===== src/rtl/mem_port_arbiter_pkg.sv =====
// Shared types and reset constants for the SCC memory port arbiter.
package mem_arb_pkg;

    localparam int ADDR_W_DEF = 32;
    localparam int DATA_W_DEF = 32;

    typedef enum logic [1:0] {
        OWN_NONE = 2'd0,
        OWN_IF   = 2'd1,
        OWN_DM   = 2'd2,
        OWN_LD   = 2'd3
    } owner_t;

    localparam owner_t RR_FAVOR_RST = OWN_DM;

endpackage


===== src/rtl/mem_port_arbiter_if.sv =====
// Requester and memory-side signals of the arbiter, bundled as one interface.
interface mem_arb_if
    import mem_arb_pkg::*;
#(
    parameter int ADDR_W = ADDR_W_DEF,
    parameter int DATA_W = DATA_W_DEF
);
    logic              if_req;
    logic [ADDR_W-1:0] if_addr;
    logic              if_gnt;
    logic              if_rvalid;
    logic [DATA_W-1:0] if_rdata;

    logic              dm_req;
    logic              dm_we;
    logic [ADDR_W-1:0] dm_addr;
    logic [DATA_W-1:0] dm_wdata;
    logic              dm_gnt;
    logic              dm_rvalid;
    logic [DATA_W-1:0] dm_rdata;

    logic              ld_req;
    logic [ADDR_W-1:0] ld_addr;
    logic [DATA_W-1:0] ld_wdata;
    logic              ld_gnt;

    logic [ADDR_W-1:0] mem_a;
    logic              mem_re;
    logic              mem_we;
    logic [DATA_W-1:0] mem_wdata;
    logic [DATA_W-1:0] mem_rdata;

    // Arbiter side
    modport slave (
        input  if_req, if_addr, dm_req, dm_we, dm_addr, dm_wdata,
               ld_req, ld_addr, ld_wdata, mem_rdata,
        output if_gnt, if_rvalid, if_rdata, dm_gnt, dm_rvalid, dm_rdata,
               ld_gnt, mem_a, mem_re, mem_we, mem_wdata
    );

    // Requesters plus memory
    modport master (
        output if_req, if_addr, dm_req, dm_we, dm_addr, dm_wdata,
               ld_req, ld_addr, ld_wdata, mem_rdata,
        input  if_gnt, if_rvalid, if_rdata, dm_gnt, dm_rvalid, dm_rdata,
               ld_gnt, mem_a, mem_re, mem_we, mem_wdata
    );

endinterface


===== src/rtl/mem_port_arbiter_rr_arb2.sv =====
// Two-input round-robin arbiter; a registered favor bit picks the winner of a tie.
module rr_arb2
    import mem_arb_pkg::*;
(
    input  logic       clk,
    input  logic       nreset,
    input  logic [1:0] req,
    input  logic       en,
    output logic [1:0] gnt
);

    // favor_dm = 1: bit 1 wins a tie
    logic favor_dm;
    logic favor_dm_nxt;

    always_ff @(posedge clk) begin
        if (!nreset) favor_dm <= (RR_FAVOR_RST == OWN_DM);
        else         favor_dm <= favor_dm_nxt;
    end

    // Favor moves to the side that did not win, including after a lone grant.
    always_comb begin
        gnt          = 2'b00;
        favor_dm_nxt = favor_dm;
        if (en) begin
            if (req == 2'b11) gnt = favor_dm ? 2'b10 : 2'b01;
            else              gnt = req;
        end
        if (gnt[0])      favor_dm_nxt = 1'b1;
        else if (gnt[1]) favor_dm_nxt = 1'b0;
    end

endmodule


===== src/rtl/mem_port_arbiter.sv =====
// Single-port memory arbiter: loader has fixed priority, fetch/data share round-robin.
//   rd_owner | meaning
//   OWN_NONE | no read issued last cycle, no rvalid
//   OWN_IF   | last cycle's read belongs to fetch, pulse if_rvalid
//   OWN_DM   | last cycle's read belongs to data, pulse dm_rvalid
module mem_port_arbiter
    import mem_arb_pkg::*;
(
    input  logic    clk,
    input  logic    nreset,
    mem_arb_if.slave bus
);

    logic [1:0] rr_gnt;
    logic       arb_en;
    owner_t     rd_owner;
    owner_t     rd_owner_nxt;

    assign arb_en = nreset & ~bus.ld_req;

    rr_arb2 u_rr_arb2 (
        .clk    (clk),
        .nreset (nreset),
        .req    ({bus.dm_req, bus.if_req}),
        .en     (arb_en),
        .gnt    (rr_gnt)
    );

    always_ff @(posedge clk) begin
        if (!nreset) rd_owner <= OWN_NONE;
        else         rd_owner <= rd_owner_nxt;
    end

    always_comb begin
        bus.ld_gnt    = nreset & bus.ld_req;
        bus.if_gnt    = rr_gnt[0];
        bus.dm_gnt    = rr_gnt[1];
        bus.mem_a     = '0;
        bus.mem_re    = 1'b0;
        bus.mem_we    = 1'b0;
        bus.mem_wdata = '0;
        rd_owner_nxt  = OWN_NONE;
        if (bus.ld_gnt) begin
            bus.mem_a     = bus.ld_addr;
            bus.mem_we    = 1'b1;
            bus.mem_wdata = bus.ld_wdata;
        end else if (bus.if_gnt) begin
            bus.mem_a     = bus.if_addr;
            bus.mem_re    = 1'b1;
            rd_owner_nxt  = OWN_IF;
        end else if (bus.dm_gnt) begin
            bus.mem_a     = bus.dm_addr;
            bus.mem_re    = ~bus.dm_we;
            bus.mem_we    = bus.dm_we;
            bus.mem_wdata = bus.dm_wdata;
            rd_owner_nxt  = bus.dm_we ? OWN_NONE : OWN_DM;
        end
    end

    // Read data fans out to both requesters; only the tagged rvalid qualifies it.
    assign bus.if_rvalid = nreset & (rd_owner == OWN_IF);
    assign bus.dm_rvalid = nreset & (rd_owner == OWN_DM);
    assign bus.if_rdata  = bus.mem_rdata;
    assign bus.dm_rdata  = bus.mem_rdata;

endmodule

===== src/flat_wrapper.sv =====
// flat-port wrapper written by rule: the top's interface ports become plain ports
module mem_port_arbiter_flat import mem_arb_pkg::*;
  (clk, nreset, bus_if_req, bus_if_addr, bus_dm_req, bus_dm_we, bus_dm_addr, bus_dm_wdata, bus_ld_req, bus_ld_addr, bus_ld_wdata, bus_mem_rdata, bus_if_gnt, bus_if_rvalid, bus_if_rdata, bus_dm_gnt, bus_dm_rvalid, bus_dm_rdata, bus_ld_gnt, bus_mem_a, bus_mem_re, bus_mem_we, bus_mem_wdata);
  mem_arb_if bus_i ();
  input  logic clk;
  input  logic nreset;
  input wire logic [$bits(bus_i.if_req)-1:0] bus_if_req;
  input wire logic [$bits(bus_i.if_addr)-1:0] bus_if_addr;
  input wire logic [$bits(bus_i.dm_req)-1:0] bus_dm_req;
  input wire logic [$bits(bus_i.dm_we)-1:0] bus_dm_we;
  input wire logic [$bits(bus_i.dm_addr)-1:0] bus_dm_addr;
  input wire logic [$bits(bus_i.dm_wdata)-1:0] bus_dm_wdata;
  input wire logic [$bits(bus_i.ld_req)-1:0] bus_ld_req;
  input wire logic [$bits(bus_i.ld_addr)-1:0] bus_ld_addr;
  input wire logic [$bits(bus_i.ld_wdata)-1:0] bus_ld_wdata;
  input wire logic [$bits(bus_i.mem_rdata)-1:0] bus_mem_rdata;
  output wire logic [$bits(bus_i.if_gnt)-1:0] bus_if_gnt;
  output wire logic [$bits(bus_i.if_rvalid)-1:0] bus_if_rvalid;
  output wire logic [$bits(bus_i.if_rdata)-1:0] bus_if_rdata;
  output wire logic [$bits(bus_i.dm_gnt)-1:0] bus_dm_gnt;
  output wire logic [$bits(bus_i.dm_rvalid)-1:0] bus_dm_rvalid;
  output wire logic [$bits(bus_i.dm_rdata)-1:0] bus_dm_rdata;
  output wire logic [$bits(bus_i.ld_gnt)-1:0] bus_ld_gnt;
  output wire logic [$bits(bus_i.mem_a)-1:0] bus_mem_a;
  output wire logic [$bits(bus_i.mem_re)-1:0] bus_mem_re;
  output wire logic [$bits(bus_i.mem_we)-1:0] bus_mem_we;
  output wire logic [$bits(bus_i.mem_wdata)-1:0] bus_mem_wdata;
  assign bus_i.if_req = bus_if_req;
  assign bus_i.if_addr = bus_if_addr;
  assign bus_i.dm_req = bus_dm_req;
  assign bus_i.dm_we = bus_dm_we;
  assign bus_i.dm_addr = bus_dm_addr;
  assign bus_i.dm_wdata = bus_dm_wdata;
  assign bus_i.ld_req = bus_ld_req;
  assign bus_i.ld_addr = bus_ld_addr;
  assign bus_i.ld_wdata = bus_ld_wdata;
  assign bus_i.mem_rdata = bus_mem_rdata;
  assign bus_if_gnt = bus_i.if_gnt;
  assign bus_if_rvalid = bus_i.if_rvalid;
  assign bus_if_rdata = bus_i.if_rdata;
  assign bus_dm_gnt = bus_i.dm_gnt;
  assign bus_dm_rvalid = bus_i.dm_rvalid;
  assign bus_dm_rdata = bus_i.dm_rdata;
  assign bus_ld_gnt = bus_i.ld_gnt;
  assign bus_mem_a = bus_i.mem_a;
  assign bus_mem_re = bus_i.mem_re;
  assign bus_mem_we = bus_i.mem_we;
  assign bus_mem_wdata = bus_i.mem_wdata;
  mem_port_arbiter u_core (.clk(clk), .nreset(nreset), .bus(bus_i));
endmodule

===== config.mk =====
export PLATFORM = ihp-sg13g2
export DESIGN_NAME = mem_port_arbiter_flat
export DESIGN_NICKNAME = d
export VERILOG_FILES = /design/src/rtl/mem_port_arbiter_pkg.sv /design/src/rtl/mem_port_arbiter_if.sv /design/src/rtl/mem_port_arbiter_rr_arb2.sv /design/src/rtl/mem_port_arbiter.sv /design/src/flat_wrapper.sv
export SDC_FILE = /design/constraint.sdc
export NUM_CORES = 1
export LEC_CHECK = 0
export BUFFER_PORTS_ARGS = -buffer_cell sg13g2_buf_2
export CAP_MARGIN = 20
export CORE_ASPECT_RATIO = 0.8
export CORE_UTILIZATION = 37
export CTS_CLUSTER_DIAMETER = 100
export DETAILED_ROUTE_END_ITERATION = 8
export HOLD_SLACK_MARGIN = 0.1
export PLACE_DENSITY_LB_ADDON = 0.3
export SLEW_MARGIN = 40
export SYNTH_ARGS = -nofsm -noshare
export SYNTH_HDL_FRONTEND = slang
export SYNTH_HIERARCHICAL = 1
export SYNTH_SLANG_ARGS = --single-unit

===== constraint.sdc =====
create_clock -name clk -period 2.4 [get_ports clk]
set_input_delay 0.36 -clock clk [delete_from_list [all_inputs] [get_ports clk]]
set_output_delay 0.36 -clock clk [all_outputs]
set_load 0.05 [all_outputs]

==> flow_metrics.py, run 1 <==
metrics = {
    "status": {
        "run_status": "complete, no violations",
    },
    "placed_design": {
        "preCtsSetupSlack_ns": 0.3248,
        "placed_cell_area_um2": 5236,
        "numPortBuffers": 236,
        "routabilityCongestion": 0.6133,
        "hpwl_um": 13230,
    },
    "sta": {
        "post-route-period-util": 0.8633,
        "rsz0062_at_grt": "no",
        "setup_viol": 0,
        "skew_ns": 0.001791,
        "drv_slew": 0,
        "fmax_ghz": 0.4827,
        "max_slew.worst_pin.slew_ns": 0.2484,
        "setup_ws_ns": 0.3281,
        "fin_crit_ns": 2.072,
        "slew_headroom": 0.9009,
        "hold_violations": 0,
        "setup-tns-final_ns": 0,
        "drv_fanout": 0,
    },
    "critical_path": {
        "cp_max_fo": 8,
        "worstPathRequired_ns": 2.04,
        "cpMostUsedCell": "buf_2",
        "path_class": "input port to primary output",
        "end_kind": "primary output",
        "crit_slowest_cell": "a21oi_1",
        "start_kind": "input port",
        "max_stage_delay_ns": 0.22,
        "cp_cell_sequence": "buf_2 -> nor2b_1 -> nand2_1 -> a21oi_1 -> buf_2 -> buf_1 -> nand3b_1 -> o21ai_1 -> buf_2",
        "critical_path_buf_inv_count": 4,
        "arrival_ns": 1.71,
        "path_delay_family": "buffers and inverters",
        "r2r_slack_ns": 1.50,
    },
    "die": {
        "core_um2": 9101,
        "die_width_um": 145.2,
        "die_h_um": 123.1,
        "io_pins": 333,
        "floorplan.die_area_um2": 17870,
        "start_util": 0.3947,
        "num_rows": 22,
        "taps": 0,
    },
    "clock_network": {
        "cts_htree_levels": 1,
        "cts_hold_buf": 0,
        "postCtsResizedCells": 0,
        "clockBufferDepth": 2,
        "clk_latency_ns": 0.15,
        "clkTransAtPathRegs_ns": 0.03,
        "cts_tree": "built",
        "cts_buffers": 3,
        "post-cts-setup-buffers": 0,
        "cts-root-buf": "buf_4",
        "cts_sinks": 3,
    },
    "synth": {
        "yosysWarningCount": 5,
        "synth_top_area_cell": "nand3b_1",
        "synth_area_leaders": "nand3b_1 23%, a22oi_1 19%, buf_1 17%",
        "synthCells": 356,
        "synth_common_cells": "82 x buf_1, 64 x a22oi_1, 64 x nand3b_1",
        "ys_seq_area_frac": 0.04094,
        "synth.most_common_cell": "buf_1",
        "synth_cell_types": 20,
        "netlist_area_um2": 3593,
        "netlist.area_leader.share": 0.2264,
        "avgSynthCellArea_um2": 10.09,
        "synth_ff_type": "dfrbpq_1",
        "synth-seq-cells": 3,
    },
    "final_layout": {
        "drive_gt1_frac": 0.4368,
        "multi_input_area_um2": 2255,
        "syn_to_final_growth_pct": 47.12,
        "antenna_cells": 0,
        "regArea_um2": 147.0,
        "fillers": 569,
        "final_core_util": 0.5807,
        "finalInstanceArea_um2": 5285,
        "nets": 753,
    },
    "global_routing": {
        "grt_pass1_vias": 3209,
        "globalRouteOverflowTotal": 0,
        "grt_antenna_before_repair": 0,
        "track_usage": 0.1055,
        "grt_pass1_wl_um": 21900,
        "grt_start_max_net_pins": 9,
    },
    "routing": {
        "drc": 0,
        "first_pass_iters": 4,
        "ant_nets": 0,
        "vias": 3065,
        "drtIter0Drc": 138,
        "routed_wl_um": 14860,
        "post_drt_wl_per_cell_um": 26.82,
        "post_drt_via_cell_ratio": 5.532,
    },
    "pwr": {
        "total_power_uw": 544.2,
        "max-vdd-ir-drop_v": 0.002326,
        "total_leakage_power_uw": 0.2662,
        "pwr_density_cell_nw_per_um2": 103.0,
    },
    "min_path": {
        "hp-class": "register to register",
    },
    "flow_run": {
        "cap_violations": 0,
    },
}
-- worst min-delay path: stages, from the launching register on --
cell      delay, ns
dfrbpq_1       0.19
a21oi_1        0.05
o21ai_1        0.05
-- final cells by class --
class                           instances  share of cell area
Timing Repair Buffer                  298              0.4940
Clock buffer                            3            0.008239
Inverter                               37             0.03810
Sequential cell                         3             0.02781
Multi-Input combinational cell        209              0.4267
Tie cell                                3            0.004119
Clock inverter                          1            0.001030
-- layer usage --
| metal | vias up | routed length, um | GRT usage |
|---|---|---|---|
| Metal1 | 1589 | - | - |
| Metal2 | 1411 | 7182 | 0.2377 |
| Metal3 | 65 | 7288 | 0.1878 |
| Metal4 | 0 | 386 | 0.001789 |
| Metal5 | - | 0 | 0 |
-- flip-flops by register name, indices dropped and copies added, names as in the netlist --
register,count
u_core/u_rr_arb2/favor_dm,1
u_core/rd_owner,2
-- logic make-up (layout without fill, tap and decap cells) --
family	count (synthesis)	count (layout)	synth area share
other	2	3	0.004043
flip-flops	3	3	0.04094
AND/OR/NAND/NOR	107	107	0.3371
buffers and inverters	142	339	0.3275
AO/OA/AOI/OAI	102	102	0.2904
-- cell usage in the layout, fill, tap and decap left out, drive strengths merged --
master  instances
nand3          32
nand2b          1
buf           301
and3            3
nor2b           2
a21oi           4
o21ai          33
dfrbpq          3
a22oi          64
nor3            1
and2            2
nand3b         64
inv            38
tiehi           3
a21o            1
nand2           2
-- power by group --
part / switching, uW / total (uW) / internal, uW
Sequential: 0.498 / 67.7 / 67.2
Combinational: 252 / 412 / 160
Clock: 17.5 / 64.3 / 46.6
Total: 270 / 544 / 274
-- metrics by stage --
step	hold slack, ns	cells
floorplan	0.3040	357
global placement	0.3265	550
detailed placement	0.3298	550
CTS	0.3360	554
global route	0.3644	554
finish	0.3297	554
-- path summary, 6_finish.rpt --
path                        startpoint                   endpoint  depth (start not counted)
min          u_core/u_rr_arb2/favor_dm  u_core/u_rr_arb2/favor_dm                          2
max                             nreset          bus_mem_wdata[23]                          9
max reg2reg  u_core/u_rr_arb2/favor_dm         u_core/rd_owner[1]                          4
min reg2reg  u_core/u_rr_arb2/favor_dm  u_core/u_rr_arb2/favor_dm                          2
(Power assumes the default switching activity.)
==> inputs of run 2 (changes only) <==
--- a/config.mk
+++ b/config.mk
@@ -5,7 +5,7 @@
 export SDC_FILE = /design/constraint.sdc
 export NUM_CORES = 1
 export LEC_CHECK = 0
-export BUFFER_PORTS_ARGS = -buffer_cell sg13g2_buf_2
+export BUFFER_PORTS_ARGS = -buffer_cell sg13g2_buf_1
 export CAP_MARGIN = 20
 export CORE_ASPECT_RATIO = 0.8
 export CORE_UTILIZATION = 37
==> flow_metrics.py, run 2 (synthesized netlist as in run 1, its figures left out) <==
metrics = {
    "final_layout": {
        "nets": 756,
        "final_cell_mix": "236 x buf_1, 64 x buf_8, 64 x nand3b_1, 64 x a22oi_1, 38 x inv_1",
        "fillers": 515,
        "antenna_cells": 0,
        "syn_to_final_growth_pct": 64.39,
        "reg.largest.list": "u_core/rd_owner x2, u_core/u_rr_arb2/favor_dm x1",
        "drive_gt1_frac": 0.1221,
        "finalInstanceArea_um2": 5906,
        "regMostFlops": "u_core/rd_owner",
        "layout_commonest_cell": "buf_1",
        "final_core_util": 0.6489,
        "largest_reg_flops": 2,
        "regArea_um2": 147.0,
        "multi_input_area_um2": 2255,
    },
    "critical_path": {
        "cp_cell_sequence": "buf_1 -> nor2b_1 -> nand2_1 -> a21oi_1 -> buf_1 -> buf_1 -> buf_1 -> a22oi_1 -> a22oi_1 -> buf_8",
        "start_kind": "input port",
        "cp_max_fo": 8,
        "cpMostUsedCell": "buf_1",
        "worstPathRequired_ns": 2.04,
        "crit_slowest_cell": "nor2b_1",
        "path_class": "input port to primary output",
        "path_delay_family": "buffers and inverters",
        "arrival_ns": 1.81,
        "max_stage_delay_ns": 0.24,
        "end_kind": "primary output",
        "critical_path_buf_inv_count": 5,
    },
    "sta": {
        "post-route-period-util": 0.9032,
        "drv_slew": 0,
        "whs_ns": 0.3598,
        "fin_crit_ns": 2.168,
        "slew_headroom": 0.9070,
        "drv_fanout": 0,
        "max_slew.worst_pin.slew_ns": 0.2331,
        "setup-tns-final_ns": 0,
        "rsz0062_at_grt": "no",
        "hold_violations": 0,
        "skew_ns": 0.0009923,
        "fmax_ghz": 0.4613,
        "setup_viol": 0,
    },
    "pwr": {
        "total_leakage_power_uw": 0.2525,
        "pwr_density_cell_nw_per_um2": 106.8,
        "max-vdd-ir-drop_v": 0.001437,
    },
    "die": {
        "core_um2": 9101,
        "die_width_um": 145.2,
        "num_rows": 22,
        "floorplan.die_area_um2": 17870,
        "start_util": 0.3947,
        "io_pins": 333,
        "die_h_um": 123.1,
        "taps": 0,
    },
    "flow_run": {
        "cap_violations": 0,
    },
    "clock_network": {
        "cts_tree": "built",
        "cts_buffers": 3,
        "postCtsResizedCells": 0,
        "clkTransAtPathRegs_ns": 0.03,
        "post-cts-setup-buffers": 0,
        "cts-root-buf": "buf_4",
        "cts_htree_levels": 1,
        "clockBufferDepth": 2,
        "clk_latency_ns": 0.15,
        "cts_hold_buf": 0,
        "cts_sinks": 3,
    },
    "global_routing": {
        "grt_start_max_net_pins": 9,
        "grt_pass1_vias": 3153,
        "grt_antenna_before_repair": 0,
        "globalRouteOverflowTotal": 0,
        "track_usage": 0.1127,
        "grt_pass1_wl_um": 23140,
    },
    "placed_design": {
        "numPortBuffers": 236,
        "hpwl_um": 14080,
        "routabilityCongestion": 0.6041,
        "placed_cell_area_um2": 5857,
    },
    "routing": {
        "drtIter0Drc": 192,
        "metal2Wirelength_um": 7757,
        "vias": 3121,
        "post_drt_via_cell_ratio": 5.603,
        "drc": 0,
        "first_pass_iters": 4,
        "route.metal4.wl_um": 384,
        "ant_nets": 0,
        "post_drt_wl_per_cell_um": 28.28,
        "metal3_length_um": 7611,
        "routed_wl_um": 15750,
    },
    "status": {
        "run_status": "complete, no violations",
    },
    "min_path": {
        "hp-class": "register to register",
    },
}
[run 2: cell type report]
type | count | share of cell area
repair buffers | 301 | 0.5472
multi-input cells | 209 | 0.3819
inverters | 37 | 0.03410
flip-flops and latches | 3 | 0.02488
clock buffers | 3 | 0.007373
tie cells | 3 | 0.003687
clock inverters | 1 | 0.0009217
[run 2: worst min-delay path: cells and delay by family, from the launching register on]
| kind | cells | cell delay (ns) |
|---|---|---|
| flops | 1 | 0.20 |
| compound gates | 2 | 0.12 |
[run 2: stage by stage]
step,power (uW),cells,setup slack (ns)
after CTS,631.7,557,0.2644
after floorplan,430.5,357,0.06074
final,631.0,557,0.2323
after global placement,558.4,553,0.3465
after detailed placement,565.2,553,0.2667
after global routing,663.1,557,0.09113
[run 2: per-layer routing]
metal | track usage | vias up | part of all wire
Metal5 | 0 | - | 0
Metal4 | 0.001789 | 0 | 0.024
Metal3 | 0.1930 | 90 | 0.48
Metal2 | 0.2643 | 1430 | 0.49
Metal1 | - | 1601 | -
[run 2: path summary, 6_finish.rpt]
path                                           startpoint                        end  slack (ns)  depth (start not counted)
worst max-delay path                               nreset              bus_mem_a[21]        0.23                         10
worst min-delay path            u_core/u_rr_arb2/favor_dm  u_core/u_rr_arb2/favor_dm        0.36                          2
worst max register to register  u_core/u_rr_arb2/favor_dm         u_core/rd_owner[1]        1.22                          7
worst min register to register  u_core/u_rr_arb2/favor_dm  u_core/u_rr_arb2/favor_dm        0.36                          2
[run 2: where the power goes]
part | switching [uW] | total [uW] | internal, uW
Clock | 18.0 | 64.7 | 46.6
Combinational | 272 | 498 | 226
Sequential | 0.567 | 67.8 | 67.2
